`src/rtl/lap_disp_pkg.sv`:
```
// Shared types for the lap capture / display selection block.
// FSM state encoding and the display-source constant for running time.
package lap_disp_pkg;

  typedef enum logic {
    SHOW_RUN = 1'b0,
    SHOW_LAP = 1'b1
  } state_e;

  localparam int SRC_RUNNING = 0;

endpackage

```
`src/rtl/lap_display_ctrl_if.sv`:
```
// Request/display bundle between the stopwatch core and the lap block.
// master drives running time and pulses; slave returns display state.
interface lap_display_ctrl_if #(
  parameter int TIME_W = 16,
  parameter int SRC_W  = 3
);

  logic [TIME_W-1:0] running_time;
  logic              lap_pulse;
  logic              next_pulse;
  logic              clear;
  logic [TIME_W-1:0] display;
  logic [SRC_W-1:0]  display_src;
  logic [SRC_W-1:0]  lap_count;
  logic              lap_overflow;

  modport master (
    output running_time,
    output lap_pulse,
    output next_pulse,
    output clear,
    input  display,
    input  display_src,
    input  lap_count,
    input  lap_overflow
  );

  modport slave (
    input  running_time,
    input  lap_pulse,
    input  next_pulse,
    input  clear,
    output display,
    output display_src,
    output lap_count,
    output lap_overflow
  );

endinterface

```
`src/rtl/lap_store.sv`:
```
// Lap time register file: one write port, combinational read.
// Data is not reset; only slots below lap_count are ever read.
module lap_store #(
  parameter int DEPTH = 4,
  parameter int W     = 16,
  parameter int IW    = 3
) (
  input  logic          i_clk,
  input  logic          i_we,
  input  logic [IW-1:0] i_widx,
  input  logic [W-1:0]  i_wdata,
  input  logic [IW-1:0] i_ridx,
  output logic [W-1:0]  o_rdata
);

  localparam int AW = $clog2(DEPTH);

  logic [W-1:0] r_mem [DEPTH];

  always_ff @(posedge i_clk) begin
    if (i_we && (i_widx < IW'(DEPTH)))
      r_mem[i_widx[AW-1:0]] <= i_wdata;
  end

  always_comb begin
    o_rdata = '0;
    if (i_ridx < IW'(DEPTH))
      o_rdata = r_mem[i_ridx[AW-1:0]];
  end

endmodule

```
`src/rtl/lap_display_ctrl.sv`:
```
// Lap capture, next-step display selection and registered display word.
// Define LAP_DISP_TIMEOUT_EN to add the HOLD_CYCLES auto-return timer.
module lap_display_ctrl
  import lap_disp_pkg::*;
#(
  parameter int TIME_W      = 16,
  parameter int LAP_DEPTH   = 4,
  parameter int HOLD_CYCLES = 50_000_000
) (
  input logic                clk,
  input logic                rst_n,
  lap_display_ctrl_if.slave  bus
);

  localparam int SRC_W = $clog2(LAP_DEPTH + 1);
  localparam logic [SRC_W-1:0] DEPTH_C = SRC_W'(LAP_DEPTH);
  localparam logic [SRC_W-1:0] SRC_RUN_C = SRC_W'(SRC_RUNNING);

  if (LAP_DEPTH < 2 || LAP_DEPTH > 15) begin : g_bad_depth
    $error("lap_display_ctrl: LAP_DEPTH out of range");
  end
  if (HOLD_CYCLES < 1) begin : g_bad_hold
    $error("lap_display_ctrl: HOLD_CYCLES must be >= 1");
  end

  state_e            r_state;
  state_e            w_state_nx;
  logic [SRC_W-1:0]  r_src;
  logic [SRC_W-1:0]  w_src_nx;
  logic [SRC_W-1:0]  r_cnt;
  logic [SRC_W-1:0]  w_cnt_nx;
  logic              r_ovf;
  logic              w_ovf_nx;
  logic [TIME_W-1:0] r_disp;
  logic [TIME_W-1:0] w_disp_nx;
  logic [TIME_W-1:0] w_rdata;
  logic [SRC_W-1:0]  w_ridx;
  logic              w_full;
  logic              w_we;

`ifdef LAP_DISP_TIMEOUT_EN
  localparam int TMR_W = $clog2(HOLD_CYCLES + 1);
  logic [TMR_W-1:0] r_tmr;
  logic [TMR_W-1:0] w_tmr_nx;
  logic             w_step;
  logic             w_expire;
`endif

  always_comb begin
    w_full     = (r_cnt == DEPTH_C);
    w_we       = bus.lap_pulse & ~bus.clear & ~w_full;
    w_state_nx = r_state;
    w_src_nx   = r_src;
    w_cnt_nx   = r_cnt;
    w_ovf_nx   = r_ovf;
`ifdef LAP_DISP_TIMEOUT_EN
    w_expire = (r_state == SHOW_LAP) && (r_tmr == TMR_W'(1));
`endif
    if (bus.clear) begin
      w_state_nx = SHOW_RUN;
      w_src_nx   = SRC_RUN_C;
      w_cnt_nx   = '0;
      w_ovf_nx   = 1'b0;
    end else begin
      if (bus.lap_pulse) begin
        if (w_full) w_ovf_nx = 1'b1;
        else        w_cnt_nx = r_cnt + 1'b1;
      end
      // next_pulse sees the pre-edge lap count
      if (bus.next_pulse) begin
        unique case (r_state)
          SHOW_RUN: begin
            if (r_cnt != '0) begin
              w_state_nx = SHOW_LAP;
              w_src_nx   = SRC_W'(1);
            end
          end
          SHOW_LAP: begin
            if (r_src < r_cnt) begin
              w_src_nx = r_src + 1'b1;
            end else begin
              w_state_nx = SHOW_RUN;
              w_src_nx   = SRC_RUN_C;
            end
          end
          default: ;
        endcase
      end
`ifdef LAP_DISP_TIMEOUT_EN
      else if (w_expire) begin
        w_state_nx = SHOW_RUN;
        w_src_nx   = SRC_RUN_C;
      end
`endif
    end
    w_ridx    = w_src_nx - 1'b1;
    w_disp_nx = (w_state_nx == SHOW_LAP) ? w_rdata : bus.running_time;
  end

`ifdef LAP_DISP_TIMEOUT_EN
  always_comb begin
    w_step = 1'b0;
    if (bus.next_pulse && !bus.clear)
      w_step = (r_state == SHOW_LAP) ? (r_src < r_cnt)
                                     : (r_cnt != '0);
    w_tmr_nx = r_tmr;
    if (w_step)
      w_tmr_nx = TMR_W'(HOLD_CYCLES);
    else if (w_state_nx == SHOW_RUN)
      w_tmr_nx = '0;
    else if (r_tmr != '0)
      w_tmr_nx = r_tmr - 1'b1;
  end

  always_ff @(posedge clk or negedge rst_n) begin
    if (!rst_n) r_tmr <= '0;
    else        r_tmr <= w_tmr_nx;
  end
`endif

  always_ff @(posedge clk or negedge rst_n) begin
    if (!rst_n) begin
      r_state <= SHOW_RUN;
      r_src   <= SRC_RUN_C;
      r_cnt   <= '0;
      r_ovf   <= 1'b0;
      r_disp  <= '0;
    end else begin
      r_state <= w_state_nx;
      r_src   <= w_src_nx;
      r_cnt   <= w_cnt_nx;
      r_ovf   <= w_ovf_nx;
      r_disp  <= w_disp_nx;
    end
  end

  lap_store #(
    .DEPTH (LAP_DEPTH),
    .W     (TIME_W),
    .IW    (SRC_W)
  ) u_store (
    .i_clk   (clk),
    .i_we    (w_we),
    .i_widx  (r_cnt),
    .i_wdata (bus.running_time),
    .i_ridx  (w_ridx),
    .o_rdata (w_rdata)
  );

  assign bus.display      = r_disp;
  assign bus.display_src  = r_src;
  assign bus.lap_count    = r_cnt;
  assign bus.lap_overflow = r_ovf;

endmodule

```
`src/flat_wrapper.sv`:
```
// flat-port wrapper written by rule: the top's interface ports become plain ports
module lap_display_ctrl_flat import lap_disp_pkg::*;
#(
  parameter int TIME_W      = 16,
  parameter int LAP_DEPTH   = 4,
  parameter int HOLD_CYCLES = 50_000_000
)
  (clk, rst_n, bus_running_time, bus_lap_pulse, bus_next_pulse, bus_clear, bus_display, bus_display_src, bus_lap_count, bus_lap_overflow);
  lap_display_ctrl_if #(.TIME_W(TIME_W), .SRC_W(3)) bus_i ();
  input logic clk;
  input logic rst_n;
  input wire logic [$bits(bus_i.running_time)-1:0] bus_running_time;
  input wire logic [$bits(bus_i.lap_pulse)-1:0] bus_lap_pulse;
  input wire logic [$bits(bus_i.next_pulse)-1:0] bus_next_pulse;
  input wire logic [$bits(bus_i.clear)-1:0] bus_clear;
  output wire logic [$bits(bus_i.display)-1:0] bus_display;
  output wire logic [$bits(bus_i.display_src)-1:0] bus_display_src;
  output wire logic [$bits(bus_i.lap_count)-1:0] bus_lap_count;
  output wire logic [$bits(bus_i.lap_overflow)-1:0] bus_lap_overflow;
  assign bus_i.running_time = bus_running_time;
  assign bus_i.lap_pulse = bus_lap_pulse;
  assign bus_i.next_pulse = bus_next_pulse;
  assign bus_i.clear = bus_clear;
  assign bus_display = bus_i.display;
  assign bus_display_src = bus_i.display_src;
  assign bus_lap_count = bus_i.lap_count;
  assign bus_lap_overflow = bus_i.lap_overflow;
  lap_display_ctrl #(.TIME_W(TIME_W), .LAP_DEPTH(LAP_DEPTH), .HOLD_CYCLES(HOLD_CYCLES)) u_core (.clk(clk), .rst_n(rst_n), .bus(bus_i));
endmodule
```
`config.mk`:
```
export PLATFORM = ihp-sg13g2
export DESIGN_NAME = lap_display_ctrl_flat
export DESIGN_NICKNAME = d
export VERILOG_FILES = /design/src/rtl/lap_disp_pkg.sv /design/src/rtl/lap_display_ctrl_if.sv /design/src/rtl/lap_store.sv /design/src/rtl/lap_display_ctrl.sv /design/src/flat_wrapper.sv
export SDC_FILE = /design/constraint.sdc
export NUM_CORES = 1
export LEC_CHECK = 0
export BUFFER_PORTS_ARGS = -buffer_cell sg13g2_buf_2
export CAP_MARGIN = 20
export CORE_MARGIN = 25
export CORE_UTILIZATION = 30
export CTS_BUF_LIST = sg13g2_buf_4
export DETAILED_ROUTE_END_ITERATION = 12
export HOLD_SLACK_MARGIN = 0.1
export MAX_ROUTING_LAYER = Metal4
export SLEW_MARGIN = 30
export SYNTH_ARGS = -nofsm -noshare
export SYNTH_HDL_FRONTEND = slang
export SYNTH_SLANG_ARGS = --single-unit
```
`constraint.sdc`:
```
create_clock -name clk -period 3.5 [get_ports clk]
set_clock_uncertainty 0.05 [all_clocks]
set_input_delay 0.175 -clock clk [delete_from_list [all_inputs] [get_ports clk]]
set_output_delay 0.175 -clock clk [all_outputs]
set_load 0.01 [all_outputs]
```
# Word-level counts from Yosys, hierarchy flattened
# Memory sizes are Yosys's and may differ from the RTL's.
# Index checks and enable logic that the tools add are counted.
# W data, S select, Z words.
dict set report classes {
  addsub 3
  magnitude_cmp 3
  eq_ne 2
  muxes 20
  n_bitwise 5
  reduce_logical 6
}
# op count
set op_table {}
lappend op_table {{$mux W16} 2}
lappend op_table {{$mux W3} 7}
lappend op_table {{$mux W1} 9}
lappend op_table {{$add A3 B1 Y3 const B} 2}
lappend op_table {{$lt A3 B3 Y1 const B} 2}
lappend op_table {{$pmux W3 S2} 1}
lappend op_table {{$reduce_and A2 Y1} 2}
lappend op_table {{$reduce_bool A2 Y1} 2}
lappend op_table {{$eq A3 B3 Y1 const B} 1}
lappend op_table {{$lt A3 B3 Y1} 1}
lappend op_table {{$not A1 Y1} 3}
lappend op_table {{$reduce_bool A3 Y1} 1}
lappend op_table {{$sub A3 B1 Y3 const B} 1}
lappend op_table {{$and A1 B1 Y1} 2}
lappend op_table {{$ne A2 B2 Y1 const B} 1}
lappend op_table {{$pmux W1 S2} 1}
lappend op_table {{$logic_and A1 B1 Y1} 1}
dict set report totals {
  reg_bits 24
  ramBits 64
  in_bits 21
  out_inout_bits 23
  elab_cells 45
  memories 1
}
# name depth width read_ports rd_clocked_by_memory_dff write_ports line_no
set mem_list {}
lappend mem_list {u_core.u_store.r_mem 4 16 1 0 1 lap_store.sv:18} ;# logic [W-1:0] r_mem [DEPTH];

# Longest topological paths before layout
# Gate-level depths: netlist (run 1).
dict set report depth {
  depth_word 9
  ltp_mapped 9
}

# Cells and area by module
# From an unflattened synthesis (run 1), not the netlist that was laid out.
dict set report unflattened {
  cells_unflattened 284
  area_unflattened_um2 7475.3
}
# mod instances cells_per_inst area_each_um2
set modules_own_cells {}
lappend modules_own_cells {lap_store 1 178 5328.9}
lappend modules_own_cells {lap_display_ctrl 1 106 2146.4}

# Worst setup path after synthesis (run 1)
# No wires, ideal clock.
dict set report synth_timing {
  path_kind {reg-to-reg}
  start {register u_core.r_src[0], in the netlist u_core.bus.display_src[0]}
  end {register u_core.r_disp[1], in the netlist u_core.bus.display[1]}
  setup_time_ps 127
  arrival_time_ps 1274
  slack_ps 2050
  stages_incl_launch_ff 10
  path_buffers 3
  period_less_slack_ps 1450
  cell_sequence {dfrbpq_1 -> buf_8 -> nand2b_1 -> a21o_1 -> and3_2 -> nor4_2 -> buf_8 -> buf_16 -> mux4_1 -> o21ai_1}
}
dict set report synth_via {
  elab_chain_cells 9
  elab_cells_between_ends 16
  cone_classes {add/sub: 2; order compare: 2; mux: 11; memory: 1}
}
# item line_no
set synth_rtl {}
lappend synth_rtl {{from (decl)} lap_display_ctrl.sv:28} ;# logic [SRC_W-1:0] r_src;
lappend synth_rtl {{from (signal assigned)} lap_display_ctrl.sv:130} ;# r_src <= w_src_nx;
lappend synth_rtl {{$add A3 B1 Y3 / $lt A3 B3 Y1 (equally long branches)} {lap_display_ctrl.sv:80, lap_display_ctrl.sv:79}}
lappend synth_rtl {{$mux W3} lap_display_ctrl.sv:79} ;# if (r_src < r_cnt) begin
lappend synth_rtl {{$pmux W3 S2} lap_display_ctrl.sv:71} ;# unique case (r_state)
lappend synth_rtl {{$mux W3 (*)} lap_display_ctrl.sv:70} ;# if (bus.next_pulse) begin
lappend synth_rtl {{$mux W3 (*)} lap_display_ctrl.sv:59} ;# if (bus.clear) begin
lappend synth_rtl {{via u_core.w_src_nx[0]} lap_display_ctrl.sv:29} ;# logic [SRC_W-1:0] w_src_nx;
lappend synth_rtl {{$sub A3 B1 Y3 (*)} lap_display_ctrl.sv:96} ;# w_ridx = w_src_nx - 1'b1;
lappend synth_rtl {{$lt A3 B3 Y1 / $mem_v2 Z4 W16 (equally long branches)} --}
lappend synth_rtl {{$mux W16 (*)} lap_store.sv:27} ;# if (i_ridx < IW'(DEPTH))
lappend synth_rtl {{$mux W16 (*)} lap_display_ctrl.sv:97} ;# w_disp_nx = (w_state_nx == SHOW_LAP) ? w_rdata : bus.running_time;
lappend synth_rtl {{via u_core.w_disp_nx[1]} lap_display_ctrl.sv:35} ;# logic [TIME_W-1:0] w_disp_nx;
lappend synth_rtl {{to (signal assigned)} lap_display_ctrl.sv:133} ;# r_disp <= w_disp_nx;
lappend synth_rtl {{to (decl)} lap_display_ctrl.sv:34} ;# logic [TIME_W-1:0] r_disp;
# The timed path passes the listed nets; every way through them passes the cells marked *.
# A chain may end at the register's enable or synchronous reset.

# Final worst setup path (run 1)
dict set report layout_timing {
  start {register u_core.r_cnt[1], in the netlist u_core.bus.lap_count[1]}
  end {register u_core.r_disp[7], in the netlist u_core.bus.display[7]}
}
dict set report layout_via {
  elab_chain_cells 9
  elab_cells_between_ends 17
  cone_classes {add/sub: 1; order compare: 2; mux: 12; reduce/logical: 1; memory: 1}
}
# item line_no
set layout_rtl {}
lappend layout_rtl {{from (decl)} lap_display_ctrl.sv:30} ;# logic [SRC_W-1:0] r_cnt;
lappend layout_rtl {{from (signal assigned)} lap_display_ctrl.sv:131} ;# r_cnt <= w_cnt_nx;
lappend layout_rtl {{$lt A3 B3 Y1 / $reduce_bool A3 Y1 (equally long branches)} {lap_display_ctrl.sv:79, lap_display_ctrl.sv:73}}
lappend layout_rtl {{$mux W3, on equally long branches} {lap_display_ctrl.sv:79, lap_display_ctrl.sv:73}}
lappend layout_rtl {{$pmux W3 S2} lap_display_ctrl.sv:71}
lappend layout_rtl {{$mux W3} lap_display_ctrl.sv:70}
lappend layout_rtl {{$mux W3} lap_display_ctrl.sv:59}
lappend layout_rtl {{$sub A3 B1 Y3} lap_display_ctrl.sv:96}
lappend layout_rtl {{$lt A3 B3 Y1 / $mem_v2 Z4 W16 (equally long branches)} --}
lappend layout_rtl {{$mux W16} lap_store.sv:27}
lappend layout_rtl {{$mux W16 (*)} lap_display_ctrl.sv:97}
lappend layout_rtl {{via u_core.w_disp_nx[7]} lap_display_ctrl.sv:35}
# Marked as above.

==> summary.md, run 1 <==
| Metric | Value |
|---|---|
| Fmax | `between 400 and 500 MHz` |
| Synth unique cells | `31` |
| Mapped Area | `7570 µm²` |
| DR iter-0 viols | `roughly 170` |
| Required time of the critical path | `between 3 and 4 ns` |
| Share of cells above drive strength 1 | `0.122` |
| Hold Path Sink | `u_core.bus.display_src[1]` |
| Worst-skew pair later-pin latency | `about 0.3 ns` |
| Die Area | `43600 µm²` |
| Worst slew margin | `0.733` |
| Area contributors post-synth | `dfrbpq_1 57%, o21ai_1 9.7%, nand2_1 8.2%, mux4_1 8.1%, inv_1 5.1%` |
| Final Max Tran Viols | `0` |
| Starting Density | `0.309` |
| DRC Markers | `0` |
| DR WL/cell | `between 20 and 25 µm` |
| Fin util | `0.367` |
| Resized Gates After CTS | `0` |
| Worst Path Buf+Inv | `3` |
| Std-Cell Rows | `around 40` |
| Worst-Margin Slew | `between 0.6 and 0.7 ns` |
| Vias in the first global route | `roughly 3.4k` |
| Worst setup EP type | `flop` |
| Hold Crit Depth | `5` |
| CP cell instances | `buf_1 > inv_1 > a21o_1 > and3_2 > nor4_2 > buf_2 > mux4_1 > o21ai_1` |
| Pleak | `between 1000 and 1500 nW` |
| Hold_sp | `bus_next_pulse` |
| Core area | `between 20000 and 25000 µm²` |
| DP Worst Slack | `between 1 and 1.5 ns` |
| Dpl hpwl | `~11000 µm` |
| RR Endpoint | `u_core.bus.display[7]` |
| Avg Synthesized Cell Area | `between 15 and 20 µm²` |
| Max clock buf depth | `2` |
| Most used DFF post-synth | `dfrbpq_1` |
| DRT Wirelength | `14200 µm` |
| Drt pass-1 iters | `4` |
| Worst r2r src | `u_core.bus.lap_count[1]` |
| # diodes | `0` |
| IO Pins | `44` |
| Critical-path top delay cell | `nor4_2` |
| Clk sinks | `88` |
| CTS tree | `built` |
| Period minus WS final | `2.28 ns` |
| Final Hold Viols | `0` |
| Yosys warns | `1` |
| Kind of critical path | `flop to flop` |
| Overall power | `around 2.5 mW` |
| Initial antenna violation count | `0` |
| CTS Buf Count | `17` |
| Congestion Overflow GR | `0` |
| Largest net degree at the start of global routing | `17` |
| Delay-heaviest family, CP | `simple AND/OR/NAND/NOR gates` |
| CP Max Fanout | `8` |
| R2R Setup Slk | `1.22 ns` |
| Post-route ant nets | `0` |
| Setup WS post-layout | `~1.2 ns` |
| Failing checks | `fanout limit` |
| FF-to-FF path depth | `8` |
| Crit path DAT | `2.38 ns` |
| Root Driver | `buf_4` |
| Global-route wire length before repair | `between 20000 and 25000 µm` |
| Setup TNS | `0 ns` |
| Status | `finished with violations` |
| Port bufs | `43` |
| Layout area overhead | `18.5%` |
| P per Cell Area | `approximately 280 nW/µm²` |
| CTS clock-pin slew for the worst setup and hold paths | `~0.050 ns` |
| Non-filler cells, final | `582` |
| Register bit total from synthesis | `roughly 90` |
| DIE HEIGHT | `between 200 and 250 µm` |
| Final instance area | `8970 µm²` |
| Cell Area, Placed | `around 8400 µm²` |
| Synth area leader | `dfrbpq_1` |
| Max-fanout violation count | `1` |
| Post-layout nets | `between 500 and 600` |
| Placed insts | `between 500 and 600` |
| Total Routing Usage GR | `0.0610` |
| Delay of the slowest critical-path stage | `roughly 0.56 ns` |
| GPL Wtd Cong | `roughly 0.58` |
| Worst VDD drop | `approximately 3.0 mV` |
| Tap cells | `0` |
| Max_cap viols | `0` |
| Final setup viols | `0` |
| DR vias | `between 3k and 4k` |
| Die Width | `209 µm` |
| Hold WS | `between 0.2 and 0.25 ns` |
| Vias/cell | `5.42` |
| Synth Instances | `between 400 and 500` |
| Htree depth | `4` |
| Hold Path Class | `primary input to flop` |
| Final Cycle Share | `0.650` |
| Setup crit start kind | `flop` |
| Synth top area share | `0.570` |
| Sequential cell area fraction in the yosys report | `0.570` |
| RSZ-0062 raised after global routing | `false` |
[area by class of cell]
type	count	area (µm²)
clock buffers	17	247
clock inverters	8	43.5
fillers	1566	15500
inverters	71	386
multi-input cells	238	2570
flip-flops and latches	88	4310
tie cells	64	464
repair buffers	96	949
[Yosys cell counts, types with 2 or more instances]
cell	number
a221oi_1	3
a21oi_1	4
nand2b_1	5
nor2_1	10
nand2b_2	2
nor4_1	6
buf_8	5
o21ai_1	81
xnor2_1	3
buf_4	2
dfrbpq_1	88
nor3_1	7
nor4_2	2
inv_1	71
mux4_1	16
buf_1	14
nand2_1	86
nor2b_1	2
[worst max-delay path by stage]
stage | from | end | slack, ns | cells after the start
after detailed placement | u_core.bus.lap_count[1] | u_core.bus.display[7] | 1.25 | 8
after floorplan | u_core.bus.display_src[0] | u_core.bus.display[1] | 2.05 | 9
after global routing | u_core.bus.lap_count[1] | u_core.bus.display[3] | 1.04 | 8
after global placement | u_core.bus.lap_count[1] | u_core.bus.display[3] | 1.34 | 8
final | u_core.bus.lap_count[1] | u_core.bus.display[7] | 1.22 | 8
after CTS | u_core.bus.lap_count[1] | u_core.bus.display[7] | 1.22 | 8
[tightest hold or removal path: cells and delay by family]
family | cells | cell delay [ns]
AO/OA/AOI/OAI | 1 | 0.08
buffers and inverters | 1 | 0.08
AND/OR/NAND/NOR | 3 | 0.18
[report_power, final]
| part | switching, mW | internal [mW] | total (mW) |
|---|---|---|---|
| Combinational | 0.202 | 0.185 | 0.387 |
| Clock | 0.219 | 0.184 | 0.404 |
| Sequential | 0.0377 | 1.65 | 1.68 |
[layout by cell type, fill, tap and decap left out, types with 2 or more instances in the layout]
master         instances
nand2_1               86
buf_4                 17
nand2b_1               5
dfrbpq_1              88
nand2b_2               2
tiehi                 64
mux4_1                16
nor2_1                10
nor4_1                 6
nor3_1                 7
buf_2                 44
nor2b_1                2
o21ai_1               81
nor4_2                 2
dlygate4sd3_1         19
a221oi_1               3
buf_1                 33
a21oi_1                4
inv_1                 79
xnor2_1                3
[repair_timing]
action | CTS | global route
hold endpoints to repair | 86 | 0
hold buffers | 19 | 0
setup buffers | 0 | 0
[layer usage]
metal	routed length, µm	global-route usage
Metal5	0	-
Metal4	175	0.000690
Metal3	6230	0.0709
Metal2	7740	0.109
[sequential cells by signal (all words and copies together), names as in the netlist]
name and count:
u_core.bus.lap_count 3, u_core.u_store.r_mem 64, u_core.bus.display 16, u_core.bus.lap_overflow 1, u_core.bus.display_src 3, u_core.r_state 1
[cell families (layout without fill, tap and decap cells)]
kind of cell | count (synthesis) | after routing | synth area share
other cells | 1 | 64 | 0.000959
compound gates | 90 | 90 | 0.111
xor+xnor | 3 | 3 | 0.00575
buf+inv | 93 | 192 | 0.0899
flops | 88 | 88 | 0.570
simple gates | 129 | 129 | 0.142
mux | 16 | 16 | 0.0806
Note: power is estimated with default switching activity, not from simulation.
==> run 2: changes to the inputs <==
--- a/config.mk
+++ b/config.mk
@@ -5,6 +5,7 @@
 export SDC_FILE = /design/constraint.sdc
 export NUM_CORES = 1
 export LEC_CHECK = 0
+export ABC_AREA = 1
 export BUFFER_PORTS_ARGS = -buffer_cell sg13g2_buf_2
 export CAP_MARGIN = 20
 export CORE_MARGIN = 25
==> constraint.sdc (replaced) <==
create_clock -name clk -period 2.2 [get_ports clk]
set_clock_uncertainty 0.05 [all_clocks]
set_input_delay 0.11 -clock clk [delete_from_list [all_inputs] [get_ports clk]]
set_output_delay 0.11 -clock clk [all_outputs]
set_load 0.01 [all_outputs]
==> run 2 against run 1 <==
Effect of this change:
- sequential power increased by 64%
- area after synthesis increased by 2.4%
- largest power group unchanged
- power increased by 62%
- the run still ends with fanout limit unresolved
- clock power increased by 60%
- via count increased by 16%
- clock-buffer cell count unchanged
- cell count increased by 19%
- routed wire length increased by 1.2%
==> summary.md, run 2 <==
| Metric | Value |
|---|---|
| Status | `finished with violations` |
| Failing checks | `fanout limit` |
| Setup bufs post-CTS | `0` |
| Final Max Tran Viols | `0` |
| Leading cell type in the layout, fill and taps excluded | `nand2_1` |
| Largest net degree at the start of global routing | `17` |
| Sequential cell area fraction in the yosys report | `0.556` |
| Worst setup EP type | `flop` |
| GPL Wtd Cong | `slightly above 0.6` |
| Synth area leader | `dfrbpq_1` |
| Final setup viols | `0` |
| Cts hold-fix bufs | `20` |
| Worst Path Buf+Inv | `4` |
| RR Endpoint | `u_core.bus.display[8]` |
| Hold_sp | `bus_next_pulse` |
| R2R Setup Slk | `between 0.4 and 0.5 ns` |
| Starting Density | `0.306` |
| Setup WS post-layout | `~0.41 ns` |
| Hold Path Class | `primary input to flop` |
| Share of cells above drive strength 1 | `0.120` |
| Worst VDD drop | `around 6.6 mV` |
| Comb pwr share | `0.152` |
| CTS tree | `built` |
| Worst-skew pair later-pin latency | `between 0.2 and 0.3 ns` |
| CP dominant cell by count | `nand2_1` |
| Resized Gates After CTS | `0` |
| DP Worst Slack | `~0.41 ns` |
| Crit path DAT | `1.91 ns` |
| Required time of the critical path | `2.32 ns` |
| DIE HEIGHT | `roughly 210 µm` |
| Flop pwr share | `0.687` |
| Total Routing Usage GR | `0.0613` |
| Max clock buf depth | `2` |
| Avg Synthesized Cell Area | `about 15 µm²` |
| Tap cells | `0` |
| Setup TNS | `0 ns` |
| Fin util | `0.366` |
| Std-Cell Rows | `42` |
| Internal Power | `about 3.2 mW` |
| DR WL/cell | `~21 µm` |
| Global-route wire length before repair | `22800 µm` |
| Most frequent cells in the layout | `219 x nand2_1, 88 x dfrbpq_1, 84 x o21ai_1, 64 x tiehi, 57 x inv_1` |
| Synth unique cells | `21` |
| Delay-heaviest family, CP | `buffers and inverters` |
| Worst-Margin Slew | `about 0.37 ns` |
| Period minus WS final | `between 1.5 and 2 ns` |
| Die Width | `211 µm` |
| CP cell instances | `inv_1 > nand2_1 > nand2_1 > nand2_2 > a21oi_2 > nor2_2 > buf_1 > buf_1 > buf_1 > nand2_1 > nand2_1 > nand3_1 > nand2_1 > nand2_2 > nand2_1` |
| Kind of critical path | `flop to flop` |
| Synth Instances | `528` |
| DR iter-0 viols | `~130` |
| Worst Setup SP | `u_core.bus.lap_count[2]` |
| Switching pwr | `approximately 0.82 mW` |
| Layout area overhead | `19.8%` |
| Htree depth | `4` |
| P per Cell Area | `432 nW/µm²` |
| Synth top area share | `0.556` |
| Clock power share | `0.161` |
| RSZ-0062 raised after global routing | `false` |
| Fmax | `approximately 560 MHz` |
| Mapped Area | `7750 µm²` |
| Critical-path top delay cell | `dfrbpq_1` |
| Root Driver | `buf_4` |
| CP Max Fanout | `8` |
| Most used DFF post-synth | `dfrbpq_1` |
| Max_cap viols | `0` |
| Vias in the first global route | `3733` |
| Clk sinks | `just under 90` |
| Core area | `about 25000 µm²` |
| Hold Crit Depth | `5` |
| DRT Wirelength | `14300 µm` |
| Worst slew margin | `0.852` |
| IO Pins | `44` |
| Net Sw Frac | `0.205` |
| Setup crit start kind | `flop` |
| Pleak | `1030 nW` |
| Hold Path Sink | `u_core.bus.display_src[0]` |
| Max-fanout violation count | `1` |
| Post-route ant nets | `0` |
| # diodes | `0` |
| DR vias | `about 3.7k` |
| Vias/cell | `between 5 and 6` |
| Drt pass-1 iters | `4` |
| Worst r2r src | `u_core.bus.lap_count[2]` |
| Initial antenna violation count | `0` |
| Count leader, synth | `nand2_1` |
| Congestion Overflow GR | `0` |
| CTS Buf Count | `17` |
| DRC Markers | `0` |
| Most common library cells after synthesis | `219 x nand2_1, 88 x dfrbpq_1, 84 x o21ai_1` |
| Yosys warns | `1` |
| Final Hold Viols | `0` |
| Post-layout nets | `around 710` |
| Delay of the slowest critical-path stage | `about 0.25 ns` |
| FF-to-FF path depth | `15` |
| CTS clock-pin slew for the worst setup and hold paths | `around 0.05 ns` |
| Area contributors post-synth | `dfrbpq_1 56%, nand2_1 21%, o21ai_1 9.8%, inv_1 3.4%, nand3_1 2.8%` |
| Port bufs | `43` |
| Dpl hpwl | `approximately 11000 µm` |
| Final Cycle Share | `0.811` |
| Register bit total from synthesis | `between 80 and 90` |
| Die Area | `around 44000 µm²` |
| Max reg flops | `64` |
[run 2: power groups by stage]
stage	clock network, mW	registers, mW	logic (mW)
finish	0.645	2.76	0.609
global route	0.724	2.78	0.707
CTS	0.667	2.76	0.614
detailed placement	0	2.79	0.589
global placement	0	2.78	0.578
floorplan	0	2.76	0.424
[run 2: area by class of cell]
cell class | instances | area, µm²
Fill cell | 1685 | 16100
Tie cell | 64 | 464
Timing Repair Buffer | 103 | 1010
Clock inverter | 8 | 43.5
Multi-Input combinational cell | 363 | 2940
Clock buffer | 17 | 247
Inverter | 50 | 274
Sequential cell | 88 | 4310
[run 2: metrics by stage]
step	std cells	cell area [µm²]	power [mW]	hold slack (ns)
after floorplan	591	8210	3.19	0.113
after global placement	648	8670	3.36	0.228
after detailed placement	648	8670	3.38	0.231
after CTS	693	9290	4.04	0.104
after global routing	693	9290	4.21	0.116
final	693	9290	4.01	0.117
[run 2: kinds of logic after synthesis]
family / after synthesis / share of synthesized area
simple gates: 274 / 0.274
xor+xnor: 2 / 0.00374
compound gates: 87 / 0.103
buf+inv: 76 / 0.0632
other cells: 1 / 0.000936
flops: 88 / 0.556
[run 2: tightest hold or removal path, delay by kind of cell]
family	cells	cell delay [ns]
AND/OR/NAND/NOR	3	0.17
AO/OA/AOI/OAI	1	0.08
buffers and inverters	1	0.06
[run 2: worst max path at each step]
| stage | to | depth (start not counted) |
|---|---|---|
| finish | u_core.bus.display[8] | 15 |
| global route | u_core.bus.display[10] | 16 |
| CTS | u_core.bus.display[8] | 15 |
| detailed placement | u_core.bus.display[8] | 15 |
| global placement | u_core.bus.display[8] | 16 |
| floorplan | u_core.bus.display[0] | 14 |
[run 2: routing by layer]
metal	GRT usage	vias up	routed length, µm
Metal1	-	1984	-
Metal2	0.111	1637	7690
Metal3	0.0706	38	6310
Metal4	0	0	330
Metal5	-	-	0
==> run 3: changes to the inputs <==
==> constraint.sdc (replaced) <==
create_clock -name clk -period 1.5 [get_ports clk]
set_clock_uncertainty 0.05 [all_clocks]
set_input_delay 0.075 -clock clk [delete_from_list [all_inputs] [get_ports clk]]
set_output_delay 0.075 -clock clk [all_outputs]
set_load 0.01 [all_outputs]
==> run 3 against run 2 <==
Effect of this change:
- the flow still finishes with violations (fanout limit)
- register-to-register slack got worse by 0.26 ns
- power rose by 48%
- design area rose by 3.3%
- cell count rose by 2.7%
- flip-flop and latch count did not move
- critical endpoint is now u_core.bus.display[7]
==> summary.md, run 3 (synthesis results as in run 2) <==
| Metric | Value |
|---|---|
| # diodes | `0` |
| DR iter-0 viols | `144` |
| Layout area overhead | `23.8%` |
| Starting Density | `0.306` |
| Die Width | `~210 µm` |
| Seq. cell area | `4320 µm²` |
| Final Max Tran Viols | `0` |
| DR WL/cell | `between 20 and 25 µm` |
| Multi-input combinational cell area | `just under 3000 µm²` |
| Fillers | `1662` |
| RR Endpoint | `u_core.bus.display[7]` |
| Dpl hpwl | `roughly 11000 µm` |
| Max reg flops | `64` |
| Placed insts | `between 600 and 700` |
| Final setup viols | `0` |
| Drt pass-1 iters | `4` |
| Hold Path Class | `primary input to flop` |
| Initial antenna violation count | `0` |
| Crit path DAT | `~1.5 ns` |
| CP Max Fanout | `8` |
| Max clock buf depth | `2` |
| Pleak | `1020 nW` |
| Port bufs | `43` |
| Fin util | `0.378` |
| Global-route wire length before repair | `23200 µm` |
| DRC Markers | `0` |
| Required time of the critical path | `approximately 1.6 ns` |
| Congestion Overflow GR | `0` |
| Most frequent cells in the layout | `216 x nand2_1, 85 x dfrbpq_1, 84 x o21ai_1, 64 x tiehi` |
| Overall power | `5.94 mW` |
| Failing checks | `fanout limit` |
| Total Routing Usage GR | `0.0623` |
| Core area | `between 20000 and 30000 µm²` |
| RSZ-0062 raised after global routing | `false` |
| Delay of the slowest critical-path stage | `~0.21 ns` |
| CP cell instances | `inv_1 > nand2_1 > nand2_1 > nand2_2 > inv_1 > nand2_1 > nand2_1 > nand2_2 > nand2_2 > nand2_2 > nand2_2 > nor2b_2 > buf_8 > nand2_2 > nand2_1` |
| Delay-heaviest family, CP | `simple AND/OR/NAND/NOR gates` |
| Worst-skew pair later-pin latency | `about 0.3 ns` |
| Period minus WS final | `between 1 and 1.5 ns` |
| Worst VDD drop | `approximately 20 mV` |
| Metal4 wire len | `between 200 and 300 µm` |
| CTS Buf Count | `17` |
| GPL Wtd Cong | `between 0.6 and 0.7` |
| Worst r2r src | `u_core.bus.lap_count[2]` |
| Htree depth | `4` |
| Clk sinks | `88` |
| Max-fanout violation count | `1` |
| Vias/cell | `5.11` |
| Hold Crit Depth | `5` |
| Post-route ant nets | `0` |
| Setup TNS | `0 ns` |
| WP depth | `15` |
| Worst slew margin | `0.852` |
| Kind of critical path | `flop to flop` |
| Die Area | `44400 µm²` |
| Largest net degree at the start of global routing | `17` |
| Worst setup path endpoint | `u_core.bus.display[7]` |
| P per Cell Area | `619 nW/µm²` |
| Critical-path top delay cell | `dfrbpq_2` |
| Max_cap viols | `0` |
| CTS clock-pin slew for the worst setup and hold paths | `roughly 0.050 ns` |
| DRT Wirelength | `around 14000 µm` |
| Leading cell type in the layout, fill and taps excluded | `nand2_1` |
| CP dominant cell by count | `nand2_2` |
| Root Driver | `buf_4` |
| Status | `finished with violations` |
| Fmax | `741 MHz` |
| Final Hold Viols | `0` |
| FF-to-FF path depth | `15` |
| CTS tree | `built` |
| Final Cycle Share | `0.900` |
| Vias in the first global route | `approximately 3.8k` |
| Post-layout nets | `727` |
| Worst Setup SP | `u_core.bus.lap_count[2]` |
| DR WL Metal3 | `around 6400 µm` |
| Share of cells above drive strength 1 | `0.160` |
| Cell Area, Placed | `slightly below 9000 µm²` |
| R2R Setup Slk | `approximately 0.15 ns` |
| IO Pins | `44` |
| Tap cells | `0` |
| Worst Path Buf+Inv | `3` |
| WL Metal2 | `just under 8000 µm` |
| Worst-Margin Slew | `roughly 0.37 ns` |
| Non-filler cells, final | `712` |
| DR vias | `about 3.6k` |
| Setup crit start kind | `flop` |
| Final instance area | `about 9600 µm²` |
| Worst setup EP type | `flop` |
| DIE HEIGHT | `~210 µm` |
| Std-Cell Rows | `42` |
[run 3: cell types whose count changed in the layout (fill, tap and decap cells not counted)]
| cell | before | now |
|---|---|---|
| buf_4 | 17 | 23 |
| buf_1 | 40 | 34 |
| nand2_2 | 17 | 20 |
| buf_2 | 43 | 57 |
| dfrbpq_2 | 0 | 3 |
| nand2_1 | 219 | 216 |
| dfrbpq_1 | 88 | 85 |
| buf_8 | 0 | 5 |
[run 3: per-stage QoR]
stage	setup WS, ns	hold slack (ns)
after floorplan	0.147	0.0777
after global routing	0.00295	0.139
final	0.150	0.147
after detailed placement	0.0544	0.199
after global placement	0.0718	0.200
after CTS	0.0416	0.141
[run 3: worst min-delay path by stage]
stage / endpoint / slack (ns) / from
final: u_core.r_state / 0.15 / bus_next_pulse
after detailed placement: u_core.bus.lap_overflow / 0.20 / bus_clear
after CTS: u_core.r_state / 0.14 / bus_next_pulse
after floorplan: u_core.bus.lap_overflow / 0.08 / bus_clear
after global routing: u_core.r_state / 0.14 / bus_next_pulse
after global placement: u_core.bus.lap_overflow / 0.20 / bus_clear
[run 3: repair_timing]
item / 4_1_cts / 5_1_grt
endpoints found under the hold margin: 90 / 0
setup endpoints to repair: 0 / 16
hold buffers: 20 / 0
setup buffers: 0 / 4
resized for setup: 0 / 25
[run 3: final cells by class]
cell class	count	share of cell area
clock inverters	8	0.00454
tie cells	64	0.0484
repair buffers	122	0.135
multi-input cells	363	0.308
flip-flops and latches	88	0.450
inverters	50	0.0285
clock buffers	17	0.0257
[run 3: routing by layer]
| metal | global-route usage | share of wire | vias to the layer above |
|---|---|---|---|
| Metal1 | - | - | 2026 |
| Metal2 | 0.111 | 0.54 | 1577 |
| Metal3 | 0.0732 | 0.44 | 38 |
| Metal4 | 0 | 0.020 | 0 |
| Metal5 | - | 0 | - |
[run 3: power breakdown]
part / internal [mW] / switching [mW] / total, mW
clock network: 0.429 / 0.513 / 0.943
logic: 0.418 / 0.536 / 0.954
registers: 3.88 / 0.161 / 4.04
total: 4.73 / 1.21 / 5.94
[run 3: worst reg2reg max path, delay by kind of cell, from the launching register on]
kind	cells	stage delay, ns
flip-flops	1	0.21
AND/OR/NAND/NOR	12	0.75
buffers and inverters	3	0.22
